File: src/rtl/despachador_salida_if.sv
// Bundle between the vending FSM and the output dispatcher: result strobe in, actuator drives and status out.
interface despachador_salida_if;
    logic       listo;
    logic [1:0] producto;
    logic [1:0] cambio;
    logic [2:0] motor;
    logic       moneda_out;
    logic       ocupado;
    logic       hecho;
    logic       error_solapado;

    modport master (
        output listo, producto, cambio,
        input  motor, moneda_out, ocupado, hecho, error_solapado
    );

    modport slave (
        input  listo, producto, cambio,
        output motor, moneda_out, ocupado, hecho, error_solapado
    );
endinterface

File: src/rtl/despachador_salida.sv
// Output dispatcher: turns one vending result into a timed slot-motor run followed by one coin pulse per change unit.
module despachador_salida #(
    parameter int MOTOR_CYCLES = 8,
    parameter int COIN_PULSE   = 4,
    parameter int COIN_GAP     = 4
) (
    input  logic                 clk,
    input  logic                 rst,
    despachador_salida_if.slave  bus
);
    localparam int MAXC = (MOTOR_CYCLES > COIN_PULSE)
                        ? ((MOTOR_CYCLES > COIN_GAP) ? MOTOR_CYCLES : COIN_GAP)
                        : ((COIN_PULSE > COIN_GAP) ? COIN_PULSE : COIN_GAP);
    localparam int CW = $clog2(MAXC + 1);

    localparam logic [CW-1:0] LOAD_MOTOR = CW'(MOTOR_CYCLES - 1);
    localparam logic [CW-1:0] LOAD_PULSE = CW'(COIN_PULSE - 1);
    localparam logic [CW-1:0] LOAD_GAP   = CW'(COIN_GAP - 1);

    typedef enum logic [2:0] {
        IDLE,
        MOTOR,
        COIN_ON,
        COIN_OFF,
        DONE
    } state_t;

    state_t          state_q, state_d;
    logic [CW-1:0]   cnt_q, cnt_d;
    logic [1:0]      prod_q, prod_d;
    logic [1:0]      coins_q, coins_d;
    logic [2:0]      motor_q, motor_d;
    logic            moneda_q, moneda_d;
    logic            ocupado_q, ocupado_d;
    logic            hecho_q, hecho_d;
    logic            err_q, err_d;

    // Counters hold "cycles left minus one" so a phase ends when they reach zero.
    always_comb begin
        state_d = state_q;
        cnt_d   = cnt_q;
        prod_d  = prod_q;
        coins_d = coins_q;

        case (state_q)
            IDLE: begin
                if (bus.listo) begin
                    prod_d  = bus.producto;
                    coins_d = bus.cambio;
                    if (bus.producto != 2'b00) begin
                        state_d = MOTOR;
                        cnt_d   = LOAD_MOTOR;
                    end else if (bus.cambio != 2'b00) begin
                        state_d = COIN_ON;
                        cnt_d   = LOAD_PULSE;
                    end else begin
                        state_d = DONE;
                    end
                end
            end
            MOTOR: begin
                if (cnt_q == '0) begin
                    if (coins_q != 2'b00) begin
                        state_d = COIN_ON;
                        cnt_d   = LOAD_PULSE;
                    end else begin
                        state_d = DONE;
                    end
                end else begin
                    cnt_d = cnt_q - CW'(1);
                end
            end
            COIN_ON: begin
                if (cnt_q == '0) begin
                    coins_d = coins_q - 2'd1;
                    if (coins_q > 2'd1) begin
                        state_d = COIN_OFF;
                        cnt_d   = LOAD_GAP;
                    end else begin
                        state_d = DONE;
                    end
                end else begin
                    cnt_d = cnt_q - CW'(1);
                end
            end
            COIN_OFF: begin
                if (cnt_q == '0) begin
                    state_d = COIN_ON;
                    cnt_d   = LOAD_PULSE;
                end else begin
                    cnt_d = cnt_q - CW'(1);
                end
            end
            DONE: begin
                state_d = IDLE;
            end
            default: begin
                state_d = IDLE;
            end
        endcase
    end

    // Outputs are decoded from the next state so the registered drive lines up with the state it belongs to.
    always_comb begin
        motor_d = 3'b000;
        if (state_d == MOTOR) begin
            case (prod_d)
                2'b01:   motor_d = 3'b001;
                2'b10:   motor_d = 3'b010;
                2'b11:   motor_d = 3'b100;
                default: motor_d = 3'b000;
            endcase
        end
        moneda_d  = (state_d == COIN_ON);
        hecho_d   = (state_d == DONE);
        ocupado_d = (state_d == MOTOR) || (state_d == COIN_ON) || (state_d == COIN_OFF);
        err_d     = bus.listo && (state_q != IDLE);
    end

    always_ff @(posedge clk or negedge rst) begin
        if (!rst) begin
            state_q   <= IDLE;
            cnt_q     <= '0;
            prod_q    <= 2'b00;
            coins_q   <= 2'b00;
            motor_q   <= 3'b000;
            moneda_q  <= 1'b0;
            ocupado_q <= 1'b0;
            hecho_q   <= 1'b0;
            err_q     <= 1'b0;
        end else begin
            state_q   <= state_d;
            cnt_q     <= cnt_d;
            prod_q    <= prod_d;
            coins_q   <= coins_d;
            motor_q   <= motor_d;
            moneda_q  <= moneda_d;
            ocupado_q <= ocupado_d;
            hecho_q   <= hecho_d;
            err_q     <= err_d;
        end
    end

    assign bus.motor          = motor_q;
    assign bus.moneda_out     = moneda_q;
    assign bus.ocupado        = ocupado_q;
    assign bus.hecho          = hecho_q;
    assign bus.error_solapado = err_q;
endmodule

File: src/flat_wrapper.sv
// flat-port wrapper written by rule: the top's interface ports become plain ports
module despachador_salida_flat 
#(
    parameter int MOTOR_CYCLES = 8,
    parameter int COIN_PULSE   = 4,
    parameter int COIN_GAP     = 4
)
  (clk, rst, bus_listo, bus_producto, bus_cambio, bus_motor, bus_moneda_out, bus_ocupado, bus_hecho, bus_error_solapado);
  despachador_salida_if bus_i ();
  input  logic clk;
  input  logic rst;
  input wire logic [$bits(bus_i.listo)-1:0] bus_listo;
  input wire logic [$bits(bus_i.producto)-1:0] bus_producto;
  input wire logic [$bits(bus_i.cambio)-1:0] bus_cambio;
  output wire logic [$bits(bus_i.motor)-1:0] bus_motor;
  output wire logic [$bits(bus_i.moneda_out)-1:0] bus_moneda_out;
  output wire logic [$bits(bus_i.ocupado)-1:0] bus_ocupado;
  output wire logic [$bits(bus_i.hecho)-1:0] bus_hecho;
  output wire logic [$bits(bus_i.error_solapado)-1:0] bus_error_solapado;
  assign bus_i.listo = bus_listo;
  assign bus_i.producto = bus_producto;
  assign bus_i.cambio = bus_cambio;
  assign bus_motor = bus_i.motor;
  assign bus_moneda_out = bus_i.moneda_out;
  assign bus_ocupado = bus_i.ocupado;
  assign bus_hecho = bus_i.hecho;
  assign bus_error_solapado = bus_i.error_solapado;
  despachador_salida #(.MOTOR_CYCLES(MOTOR_CYCLES), .COIN_PULSE(COIN_PULSE), .COIN_GAP(COIN_GAP)) u_core (.clk(clk), .rst(rst), .bus(bus_i));
endmodule
File: config.mk
export PLATFORM = ihp-sg13g2
export DESIGN_NAME = despachador_salida_flat
export DESIGN_NICKNAME = d
export VERILOG_FILES = /design/src/rtl/despachador_salida_if.sv /design/src/rtl/despachador_salida.sv /design/src/flat_wrapper.sv
export SDC_FILE = /design/constraint.sdc
export NUM_CORES = 1
export LEC_CHECK = 0
export BUFFER_PORTS_ARGS = -buffer_cell sg13g2_buf_2
export CAP_MARGIN = 20
export CORE_MARGIN = 35
export CORE_UTILIZATION = 35
export CTS_CLUSTER_DIAMETER = 100
export DETAILED_ROUTE_END_ITERATION = 12
export GPL_ROUTABILITY_DRIVEN = 0
export GPL_TIMING_DRIVEN = 0
export PLACE_DENSITY = 0.63
export SYNTH_ARGS = -nofsm -noshare
export SYNTH_HDL_FRONTEND = slang
export SYNTH_SLANG_ARGS = --single-unit
File: constraint.sdc
create_clock -name clk -period 1.9 [get_ports clk]
set_input_delay 0.095 -clock clk [delete_from_list [all_inputs] [get_ports clk]]
set_output_delay 0.095 -clock clk [all_outputs]
set_load 0.02 [all_outputs]
-- Yosys cells after proc, flatten, opt, wreduce, memory -nomap -nowiden
Index checks and enable logic that the tools add are counted.
- bits in registers: 18
- bits of input ports: 7
- output and inout bits: 7
- logic and storage cells: 65
- add/sub/neg operators: 2
- order comparisons: 1
- eq/ne operators: 15
- mux-type cells: 25
- reductions and logical operators: 13
- operators with widths (operator ; number):
    2-to-1 mux 4 bit ; 8
    2-to-1 mux 3 bit ; 9
    one-hot mux 4 bit (4 select lines) ; 1
    equality test 3 x 2 -> 1 bit, second input constant ; 4
    one-hot mux 3 bit (4 select lines) ; 1
    one-hot mux 3 bit (3 select lines) ; 1
    2-to-1 mux 2 bit ; 4
    nonzero test 2 bit ; 4
    equality test 3 x 1 -> 1 bit, second input constant ; 2
    != test 3 bit, second input constant ; 2
    AND reduction 5 bit ; 1
    equality test 2 bit, second input constant ; 2
    zero test 4 bit ; 1
    one-hot mux 2 bit (2 select lines) ; 1
    nonzero test 4 bit ; 1
    subtractor 4 x 1 -> 4 bit, second input constant ; 1
    equality test 3 bit, second input constant ; 1
    zero test 3 bit ; 1
    != test 3 x 1 -> 1 bit, second input constant ; 1
    AND reduction 3 bit ; 1
    nonzero test 3 bit ; 1
    equality test 2 x 1 -> 1 bit, second input constant ; 1
    greater-than comparator 2 x 1 -> 1 bit, second input constant ; 1
    logical OR 1 bit ; 2
    4 further kinds ; 4

-- Depth between registers and ports, before layout
Gate-level depths: netlist of run 1.
- depth after elaboration: 8
- gate-level depth with buffers: 6

-- Worst setup path before layout of run 1
No wires, ideal clock.
- kind: register to register
- start point: register u_core.state_q[1]
- end point: register u_core.cnt_q[1]
- library setup time: 0.138 ns
- data arrival time: 0.783 ns
- required time: 1.762 ns
- setup slack: 0.979 ns
- cell stages (with the launch flop): 6
- path buffers: 1
- period minus slack after synthesis: 0.921 ns
- cell sequence: dfrbpq_1 -> or2_1 -> buf_4 -> a22oi_1 -> a21o_2 -> a221oi_1
- word-level cells in the longest chain between the ends: 3
- elaborated cells on any way between the ends: 11
- those cells by class: eq/ne (7); mux (1); reduce/logical (3)
- RTL lines (what ; RTL line ; source):
    start: declaration ; despachador_salida.sv:28 ; state_t state_q, state_d;
    start signal: assignment ; despachador_salida.sv:132 ; state_q <= state_d;
    equality test 3 x 2 -> 1 bit, or another cell as far along ; despachador_salida.sv:45 ; case (state_q)
    != test 3 bit (no line), or another cell as far along ; -- ;
    AND reduction 5 bit (no line) ; -- ;
    end signal: assignment ; despachador_salida.sv:133 ; cnt_q <= cnt_d;
    end: declaration ; despachador_salida.sv:29 ; logic [CW-1:0] cnt_q, cnt_d;
Parallel ways exist; a longest one is shown, timed or not.
A chain may end at the register's enable or synchronous reset.

-- Worst setup path after layout of run 1
- start point: register u_core.state_q[2]
- end point: register u_core.motor_q[1], in the netlist u_core.bus.motor[1]
- word-level cells in the longest chain between the ends: 5
- elaborated cells on any way between the ends: 16
- those cells by class: eq/ne (7); mux (8); reduce/logical (1)
- RTL lines (what ; RTL line ; source):
    zero test 3 bit ; despachador_salida.sv:45 ;
    2-to-1 mux 2 bit ; despachador_salida.sv:45 ;
    equality test 2 bit or equality test 2 x 1 -> 1 bit (tied branches) ; despachador_salida.sv:107 ; case (prod_d)
    one-hot mux 3 bit (3 select lines) ; despachador_salida.sv:107 ;
    2-to-1 mux 3 bit (*) ; despachador_salida.sv:106 ; if (state_d == MOTOR) begin
    named net u_core.motor_d[1] ; despachador_salida.sv:32 ; logic [2:0] motor_q, motor_d;
    end signal: assignment ; despachador_salida.sv:136 ; motor_q <= motor_d;
    end: declaration ; despachador_salida.sv:32 ;
Mark *: on every way through the listed nets, which the timed path passes. The rest lies on a longest branch.

==> results.py, run 1 <==
metrics = {
    "grt": {
        "grt_max_degree": 9,
        "grtUsagemetal3_pct": 4.23,
        "use_metal4_pct": 0,
        "grt.total_usage_pct": 2.25,
        "grt_pass1_wl_mm": 4.75,
        "grt_use_metal2_pct": 4.80,
        "grt_pass1_vias": 771,
        "antenna_found_initial": 0,
        "grt_remaining_overflow": 0,
        "grt-busiest-layer": "Metal2",
    },
    "placement": {
        "placed_cell_area_mm2": 0.00177,
        "port_buffers": 13,
        "hpwl_mm": 2.36,
        "dp_cells": 112,
    },
    "cts": {
        "root_buffer": "buf_2",
        "cts_tree": "built",
        "cts_setup_buffers": 0,
        "numCtsBuffers": 5,
        "cts_hold_buf": 0,
        "clk_pin_slew_ps": 50,
        "clock_sinks": 17,
        "htree_levels": 2,
        "post_cts_resized": 0,
        "clockBufferDepth": 2,
        "clk_latency_ps": 190,
    },
    "route": {
        "num_vias": 765,
        "drtPass1Iterations": 4,
        "vias_per_cell": 6.38,
        "route.metal4.wl_um": 104,
        "wl_mm": 3.02,
        "drt-metal2-wl_mm": 1.37,
        "wl_per_cell_um": 25.2,
        "drt_first_iter_violations": 11,
        "route.metal3.wl_mm": 1.54,
        "drc": 0,
        "drtAntennaViolNets": 0,
    },
    "sta": {
        "slew_viol_final": 0,
        "tightestPinTransition_ps": 296,
        "setup-tns-final_ps": 0,
        "whs_ps": 62.2,
        "slew_headroom_pct": 88.2,
        "finalClockSkew_ps": 8.16,
        "drv_fanout": 0,
        "fmax_ghz": 0.917,
        "rsz0062_at_grt": "false",
        "fin_crit_ps": 1090,
        "setup_viol": 0,
        "period_share_pct": 57.4,
        "hold_viol": 0,
    },
    "setup_path": {
        "critPathRequiredTime_ps": 1970,
        "start_kind": "register",
        "crit_end": "u_core.bus.motor[1]",
        "r2r_cells": 6,
        "timing.rr.start": "u_core.state_q[2]",
        "r2r_end": "u_core.bus.motor[1]",
        "crit_fanout": 8,
        "reg2reg_setup_slack_ps": 810,
        "crit_arrival_ps": 1160,
        "crit_type": "register to register",
        "startpoint": "u_core.state_q[2]",
        "worstSetupEndpointType": "register",
    },
    "floorplan": {
        "coreArea_mm2": 0.00435,
        "well_tap_count": 0,
        "die_area_mm2": 0.0191,
        "start_util_pct": 37.4,
        "row_count": 17,
        "ioPinCount": 14,
        "die_y_um": 138,
        "die_w_um": 138,
    },
    "yosys": {
        "yosys.area_share.simple_pct": 28.9,
        "synthMuxAreaShare_pct": 2.34,
        "syn_inst": 96,
        "postSynthAreaPerCell_um2": 17.0,
        "synth_xor_area_share_pct": 0,
        "synth_nets": 103,
        "ys_warn_count": 1,
        "synth_compound_area_share_pct": 13.1,
        "synth_comb_area_leader": "simple AND/OR/NAND/NOR gates",
        "yosysUniqueCellTypes": 28,
        "syn_area_mm2": 0.00163,
        "seq_area_frac_synth_pct": 51.2,
        "ys_ff_latch": 17,
    },
    "power": {
        "p_sw_uw": 397,
        "p_sw_share_pct": 29.7,
        "p_seq_share_pct": 56.2,
        "cellLeakagePower_nw": 165,
        "p_int_uw": 942,
        "p_per_area_mw_per_mm2": 732,
        "combPwrFrac_pct": 33.2,
        "p_clk_share_pct": 10.6,
        "vdd_drop_max_uv": 2540,
    },
    "cells_and_area": {
        "num-nets-final": 126,
        "final_cell_mix": "18 x buf_2, 17 x dfrbpq_1, 9 x inv_1, 7 x nand2b_1, 7 x o21ai_1",
        "drive_above_1_share_pct": 23.3,
        "syn_to_final_growth_pct": 12.4,
        "layout.cells.non_filler": 120,
        "finalInstanceArea_mm2": 0.00183,
        "final_common_cell": "buf_2",
        "n_antenna_cell": 0,
    },
    "worst_hold_path": {
        "hp-class": "input port to register",
    },
    "job": {
        "drv_cap": 0,
    },
    "outcome": {
        "status": "finished, final reports clean",
    },
}
==> cell usage after synthesis <==
| master | count | share of area (%) |
|---|---|---|
| nand4_1 | 1 | 0.67 |
| a21o_1 | 1 | 0.78 |
| mux2_1 | 1 | 1.1 |
| or4_1 | 1 | 0.89 |
| a21oi_1 | 4 | 2.2 |
| dfrbpq_1 | 17 | 51 |
| nand2_1 | 6 | 2.7 |
| and2_1 | 2 | 1.1 |
| a21o_2 | 1 | 0.89 |
| nor2_1 | 5 | 2.2 |
| nor2b_2 | 1 | 0.78 |
| inv_4 | 1 | 0.67 |
| o21ai_1 | 7 | 3.9 |
| nand3_1 | 4 | 2.2 |
| nor2_2 | 2 | 1.3 |
| nand2b_1 | 7 | 3.9 |
| a22oi_1 | 4 | 2.7 |
| or3_1 | 2 | 1.6 |
| nor3_1 | 6 | 3.3 |
| buf_4 | 2 | 1.8 |
| a221oi_1 | 3 | 2.7 |
| nor4_1 | 1 | 0.67 |
| nor2b_1 | 2 | 1.1 |
| nor4_2 | 2 | 2.7 |
| or2_1 | 5 | 2.8 |
| inv_1 | 6 | 2.0 |
| and4_1 | 1 | 0.89 |
| mux2_2 | 1 | 1.2 |
==> stage by stage <==
step | power, mW | worst slack, ps | utilization (%)
final | 1.34 | 809 | 42.1
after global placement | 1.20 | 881 | 40.1
after CTS | 1.35 | 809 | 42.1
after floorplan | 1.08 | 979 | -
after detailed placement | 1.21 | 833 | 40.6
after global routing | 1.42 | 694 | 42.1
==> sequential cells by signal, indices dropped and copies added (netlist names) <==
| name | cells |
|---|---|
| u_core.state_q | 3 |
| u_core.cnt_q | 4 |
| u_core.bus.error_solapado | 1 |
| u_core.bus.motor | 3 |
| u_core.coins_q | 2 |
| u_core.prod_q | 2 |
| u_core.bus.moneda_out | 1 |
| u_core.bus.ocupado | 1 |
==> power groups by stage <==
stage	registers, mW	clock network (mW)	logic, mW
3_5_place_dp	0.763	0	0.443
5_1_grt	0.766	0.161	0.496
6_report	0.753	0.141	0.445
3_3_place_gp	0.756	0	0.440
2_1_floorplan	0.771	0	0.308
4_1_cts	0.753	0.147	0.449
==> per-layer routing <==
metal   share of wire, %  up-vias
Metal5                 0        -
Metal4               3.4        0
Metal3                51       21
Metal2                45      347
Metal1                 -      397
==> logic make-up after synthesis <==
logic type	count (synthesis)
AND/OR/NAND/NOR	48
AO/OA/AOI/OAI	20
multiplexers	2
flip-flops	17
buffers and inverters	9
==> worst max-delay path, stage by stage, from the launching register on <==
cell      delay (ps)
dfrbpq_1         210
buf_4             90
buf_1            140
nand2b_1         140
or3_1            170
a22oi_1          110
nor2b_1          110
==> layout make-up <==
type / count / area (µm²)
clock buffers: 5 / 45.4
plain buffers: 2 / 29.0
flip-flops and latches: 17 / 833
fillers: 275 / 2520
inverters: 7 / 43.5
multi-input cells: 70 / 722
repair buffers: 16 / 140
clock inverters: 3 / 16.3
==> how the worst min path moves through the flow <==
| stage | cells after the start | from | slack (ps) | end |
|---|---|---|---|---|
| after floorplan | 2 | bus_listo | 180 | u_core.bus.error_solapado |
| after global placement | 3 | bus_listo | 260 | u_core.bus.error_solapado |
| after detailed placement | 3 | bus_listo | 260 | u_core.bus.error_solapado |
| after CTS | 3 | bus_listo | 50 | u_core.bus.error_solapado |
| after global routing | 3 | bus_listo | 50 | u_core.bus.error_solapado |
| final | 3 | bus_listo | 60 | u_core.bus.error_solapado |
(Power assumes the default switching activity.)
==> run 2: changes to the inputs <==
ABC_AREA = 1   (was default)
clock period = 1.1 ns   (was 1.9 ns; I/O delays follow)
==> run 2 against run 1 <==
Setup slack got worse by 710 ps. Via count decreased by 3.0%. Clock skew up 1.0 ps. Total power rose by 67%. Sequential share of layout area grew 1.5 points. Cell count increased by 11%. Sequential cell count did not move. Non-clock buffer count increased by 1. Die area decreased by 2.4%. Fmax rose by 8.6%. First-iteration DRC count grew to 2.5 times the previous value. Core utilization increased by 2.2 points.
==> results.py, run 2 <==
metrics = {
    "route": {
        "num_vias": 742,
        "drc": 0,
        "wl_per_cell_um": 20.2,
        "drt_first_iter_violations": 28,
        "wl_mm": 2.69,
        "vias_per_cell": 5.58,
        "drtPass1Iterations": 4,
        "drtAntennaViolNets": 0,
    },
    "sta": {
        "fmax_ghz": 0.996,
        "drv_fanout": 0,
        "slew_headroom_pct": 90.1,
        "setup_viol": 0,
        "fin_crit_ps": 1000,
        "setup-tns-final_ps": 0,
        "tightestPinTransition_ps": 247,
        "hold_viol": 0,
        "finalClockSkew_ps": 9.17,
        "slew_viol_final": 0,
        "rsz0062_at_grt": "false",
        "period_share_pct": 91.3,
    },
    "cts": {
        "cts_hold_buf": 0,
        "clockBufferDepth": 2,
        "clk_pin_slew_ps": 60,
        "numCtsBuffers": 5,
        "clock_sinks": 17,
        "root_buffer": "buf_2",
        "clk_latency_ps": 190,
        "cts_tree": "built",
        "htree_levels": 2,
    },
    "power": {
        "vdd_drop_max_uv": 7930,
        "cellLeakagePower_nw": 145,
        "p_per_area_mw_per_mm2": 1260,
    },
    "cells_and_area": {
        "syn_to_final_growth_pct": 14.5,
        "fillCellCount": 256,
        "n_antenna_cell": 0,
        "regMostFlops": "u_core.cnt_q",
        "finalInstanceArea_mm2": 0.00177,
        "final_cell_mix": "26 x nand2_1, 18 x buf_2, 16 x dfrbpq_1, 15 x inv_1, 14 x nor2_1",
        "final_common_cell": "nand2_1",
        "drive_above_1_share_pct": 18.8,
        "largest_reg_flops": 4,
        "num-nets-final": 139,
    },
    "setup_path": {
        "critPathMaxStageDelay_ps": 210,
        "cpLargestDelayFamily": "simple AND/OR/NAND/NOR gates",
        "cp_slowest_cell": "dfrbpq_2",
        "crit_arrival_ps": 1070,
        "crit_type": "register to register",
        "critPathRequiredTime_ps": 1160,
        "path_cells": "nor2_2 > nand3_1 > buf_4 > buf_4 > o21ai_1 > nand2_1 > nor2_1",
        "worstSetupEndpointType": "register",
        "start_kind": "register",
        "crit_fanout": 8,
        "worst_path_most_repeated_cell": "buf_4",
        "worst-path-buf-inv": 2,
    },
    "grt": {
        "grt-busiest-layer": "Metal2",
        "use_metal4_pct": 0,
        "grt_max_degree": 9,
        "grt_pass1_vias": 699,
        "grt_pass1_wl_mm": 4.12,
        "grt_remaining_overflow": 0,
        "grt.total_usage_pct": 2.06,
        "antenna_found_initial": 0,
        "grt_use_metal2_pct": 4.73,
        "grtUsagemetal3_pct": 3.62,
    },
    "floorplan": {
        "well_tap_count": 0,
        "die_w_um": 137,
        "die_y_um": 137,
        "die_area_mm2": 0.0186,
        "coreArea_mm2": 0.00401,
        "row_count": 16,
        "ioPinCount": 14,
        "start_util_pct": 38.7,
    },
    "worst_hold_path": {
        "hp-class": "input port to register",
    },
    "yosys": {
        "ys_warn_count": 1,
        "syn_area_mm2": 0.00155,
        "ys.flop_type": "dfrbpq_1",
        "syn_inst": 107,
        "yosysUniqueCellTypes": 16,
        "synth_nets": 114,
        "synth.area.top_cells": "dfrbpq_1 54%, nand2_1 12%, nor2_1 6.6%",
        "synth_top_cell_by_area": "dfrbpq_1",
        "yosysMostFrequentCell": "nand2_1",
        "postSynthAreaPerCell_um2": 14.5,
        "seq_area_frac_synth_pct": 53.7,
        "netlist_top_cells_count": "26 x nand2_1, 17 x dfrbpq_1, 14 x nor2_1, 12 x inv_1, 11 x o21ai_1",
        "yosys.area.top_type_share_pct": 53.7,
        "ys_ff_latch": 17,
    },
    "placement": {
        "placed_cell_area_mm2": 0.00169,
        "port_buffers": 13,
        "hpwl_mm": 2.14,
    },
    "job": {
        "drv_cap": 0,
    },
    "outcome": {
        "status": "finished, final reports clean",
    },
}
-- run 2: cell types whose count changed after synthesis, sizes merged, moves of 4 or more --
cell | previous run | this run
or2 | 5 | 0
a21oi | 4 | 9
o21ai | 7 | 11
nor2 | 7 | 16
nand2b | 7 | 2
nor3 | 6 | 0
inv | 7 | 13
nand2 | 6 | 27
a22oi | 4 | 0
-- run 2: what timing repair did --
item | in CTS | in global routing
setup buffers | 2 | 0
pin swaps | 2 | 2
endpoints found under the setup margin | 2 | 4
gates resized for setup | 1 | 2
-- run 2: area by class of cell --
class	instances	area (µm²)	share of cell area [%]
multi-input combinational	76	630	35.5
sequential	17	835	47.0
clock inverter	3	16.3	0.920
buffer	1	14.5	0.818
inverter	13	72.6	4.09
timing repair buffer	18	161	9.10
clock buffer	5	45.4	2.56
-- run 2: worst paths after layout --
check / cells after the start / start / endpoint / slack [ps]
hold / removal: 3 / bus_listo / u_core.bus.error_solapado / 40
setup / recovery: 7 / u_core.state_q[2] / u_core.bus.motor[1] / 100
min in group asynchronous: 1 / rst / u_core.prod_q[1] / 50
hold reg to reg: 2 / u_core.cnt_q[3] / u_core.cnt_q[3] / 320
setup reg to reg: 7 / u_core.state_q[2] / u_core.bus.motor[1] / 100
max in group asynchronous: 3 / rst / u_core.coins_q[0] / 480
-- run 2: kinds of logic after synthesis --
group / after synthesis / synth area share (%)
and+or+nand+nor: 55 / 28.0
AOI/OAI and AO/OA: 20 / 11.7
DFF: 17 / 53.7
buffers and inverters: 14 / 5.62
xor gates and xnor gates: 1 / 0.937
-- run 2: tightest hold or removal path, stage by stage --
cell and delay, ps:
buf_2 60, inv_1 40, a21oi_1 30
-- run 2: per-stage QoR --
stage | hold slack [ps] | total power, mW | cells | setup slack [ps] | util, %
after detailed placement | 227 | 1.99 | 123 | 24.4 | 42.2
after floorplan | 146 | 1.78 | 107 | 223 | -
after global placement | 223 | 1.97 | 120 | 155 | 41.6
after CTS | 30.4 | 2.24 | 133 | 46.1 | 44.1
after global routing | 19.8 | 2.39 | 133 | 15.8 | 44.3
final | 36.4 | 2.24 | 133 | 96.1 | 44.3
-- run 2: power by group --
group          switching [mW]  total (mW)  internal [mW]
sequential             0.0901        1.27           1.18
clock                   0.142       0.241         0.0985
combinational           0.445       0.729          0.284
-- run 2: metal layers --
metal   up-vias  part of all wire [%]  wire length (µm)
Metal1      403                     -                 -
Metal2      331                    53              1430
Metal3        8                    46              1250
Metal4        0                  0.37                10
Metal5        -                     0                 0
==> run 3: changes to the inputs <==
RECOVER_POWER = 25   (was default)
==> run 3 against run 2 <==
Sequential share of layout area hardly changed. Design area is 0.10% lower. Combinational power hardly changed. Fmax stayed put. Non-clock buffer count stayed put. Setup slack hardly changed. Highest routed layer unchanged.
==> results.py, run 3 (same netlist as run 2, synthesis figures left out) <==
metrics = {
    "setup_path": {
        "path_cells": "nor2_2 > nand3_1 > buf_4 > buf_4 > o21ai_1 > nand2_1 > nor2_1",
        "worst-path-buf-inv": 2,
        "critPathMaxStageDelay_ps": 210,
        "start_kind": "register",
        "reg2reg_setup_slack_ps": 100,
        "cpLargestDelayFamily": "simple AND/OR/NAND/NOR gates",
        "worst_path_most_repeated_cell": "buf_4",
        "worstSetupEndpointType": "register",
        "r2r_cells": 7,
        "critPathRequiredTime_ps": 1160,
        "crit_type": "register to register",
        "crit_fanout": 8,
        "cp.depth": 7,
        "cp_slowest_cell": "dfrbpq_2",
        "crit_arrival_ps": 1070,
    },
    "route": {
        "drtPass1Iterations": 4,
        "num_vias": 742,
        "wl_per_cell_um": 20.2,
        "vias_per_cell": 5.58,
        "drtAntennaViolNets": 0,
        "drc": 0,
        "drt_first_iter_violations": 28,
        "wl_mm": 2.69,
    },
    "cts": {
        "clk_pin_slew_ps": 60,
        "htree_levels": 2,
        "clockBufferDepth": 2,
        "cts_tree": "built",
        "clk_latency_ps": 190,
        "clock_sinks": 17,
        "root_buffer": "buf_2",
        "numCtsBuffers": 5,
    },
    "cells_and_area": {
        "drive_above_1_share_pct": 18.0,
        "multi_input_area_um2": 630,
        "final_common_cell": "nand2_1",
        "regMostFlops": "u_core.cnt_q",
        "seqCellArea_um2": 835,
        "finalInstanceArea_mm2": 0.00177,
        "n_antenna_cell": 0,
        "syn_to_final_growth_pct": 14.4,
        "final_cell_mix": "26 x nand2_1, 17 x buf_2, 16 x dfrbpq_1, 15 x inv_1, 14 x nor2_1",
        "utilization_pct": 44.2,
        "largest_reg_flops": 4,
        "num-nets-final": 139,
        "fillCellCount": 256,
    },
    "sta": {
        "rsz0062_at_grt": "false",
        "fin_crit_ps": 1000,
        "period_share_pct": 91.3,
        "tightestPinTransition_ps": 248,
        "fmax_ghz": 0.996,
        "whs_ps": 36.4,
        "drv_fanout": 0,
        "slew_headroom_pct": 90.1,
        "hold_viol": 0,
        "slew_viol_final": 0,
        "finalClockSkew_ps": 9.20,
        "setup_viol": 0,
        "setup-tns-final_ps": 0,
    },
    "grt": {
        "grt.total_usage_pct": 2.06,
        "antenna_found_initial": 0,
        "grt_pass1_wl_mm": 4.12,
        "grt_remaining_overflow": 0,
        "grt_pass1_vias": 699,
        "grt_max_degree": 9,
    },
    "power": {
        "vdd_drop_max_uv": 7930,
        "cellLeakagePower_nw": 145,
        "p_per_area_mw_per_mm2": 1260,
    },
    "worst_hold_path": {
        "hp-class": "input port to register",
        "hold_path_depth": 3,
    },
    "floorplan": {
        "die_w_um": 137,
        "die_area_mm2": 0.0186,
        "coreArea_mm2": 0.00401,
        "ioPinCount": 14,
        "start_util_pct": 38.7,
        "row_count": 16,
        "die_y_um": 137,
        "well_tap_count": 0,
    },
    "outcome": {
        "status": "finished, final reports clean",
    },
    "placement": {
        "placed_cell_area_mm2": 0.00169,
        "port_buffers": 13,
        "hpwl_mm": 2.14,
    },
    "job": {
        "drv_cap": 0,
    },
}
[run 3: cell count changes in the layout (fill, tap and decap cells not counted)]
cell	delta
buf_1	+1
buf_2	-1
[run 3: repair_timing]
item / 4_1_cts / 5_1_grt
hold buffers: 0 / 0
endpoints found under the hold margin: 0 / 0
setup endpoints to repair: 2 / 4
gates resized for setup: 1 / 2
setup buffers: 2 / 0
pin swaps: 2 / 2
[run 3: routing by layer]
layer | global-route usage (%) | wire length, µm | vias to the layer above
Metal1 | - | - | 403
Metal2 | 4.73 | 1430 | 329
Metal3 | 3.62 | 1250 | 10
Metal4 | 0 | 15 | 0
Metal5 | 0 | 0 | -
[run 3: worst min-delay path, stage by stage]
cell and delay (ps):
buf_2 60, inv_1 40, a21oi_1 30
[run 3: worst paths after layout]
kind                                   start                   endpoint
min                                bus_listo  u_core.bus.error_solapado
min reg2reg                  u_core.cnt_q[3]            u_core.cnt_q[3]
min in group asynchronous                rst           u_core.prod_q[1]
max                        u_core.state_q[2]        u_core.bus.motor[1]
max reg2reg                u_core.state_q[2]        u_core.bus.motor[1]
max in group asynchronous                rst          u_core.coins_q[0]
[run 3: report_power, final]
part | switching (mW) | internal (mW) | total (mW)
Combinational | 0.445 | 0.284 | 0.729
Sequential | 0.0902 | 1.18 | 1.27
Clock | 0.142 | 0.0985 | 0.241
Total | 0.677 | 1.56 | 2.23
[run 3: through the flow]
stage	setup WS (ps)	power (mW)	instances
after floorplan	223	1.78	107
after global placement	155	1.97	120
after detailed placement	24.4	1.99	123
after CTS	46.1	2.24	133
after global routing	15.8	2.39	133
final	96.1	2.23	133
[run 3: layout make-up]
cell class | instances | area share, %
inverters | 13 | 4.09
clock buffers | 5 | 2.56
plain buffers | 1 | 0.819
multi-input cells | 76 | 35.5
clock inverters | 3 | 0.921
flip-flops and latches | 17 | 47.1
repair buffers | 18 | 9.01
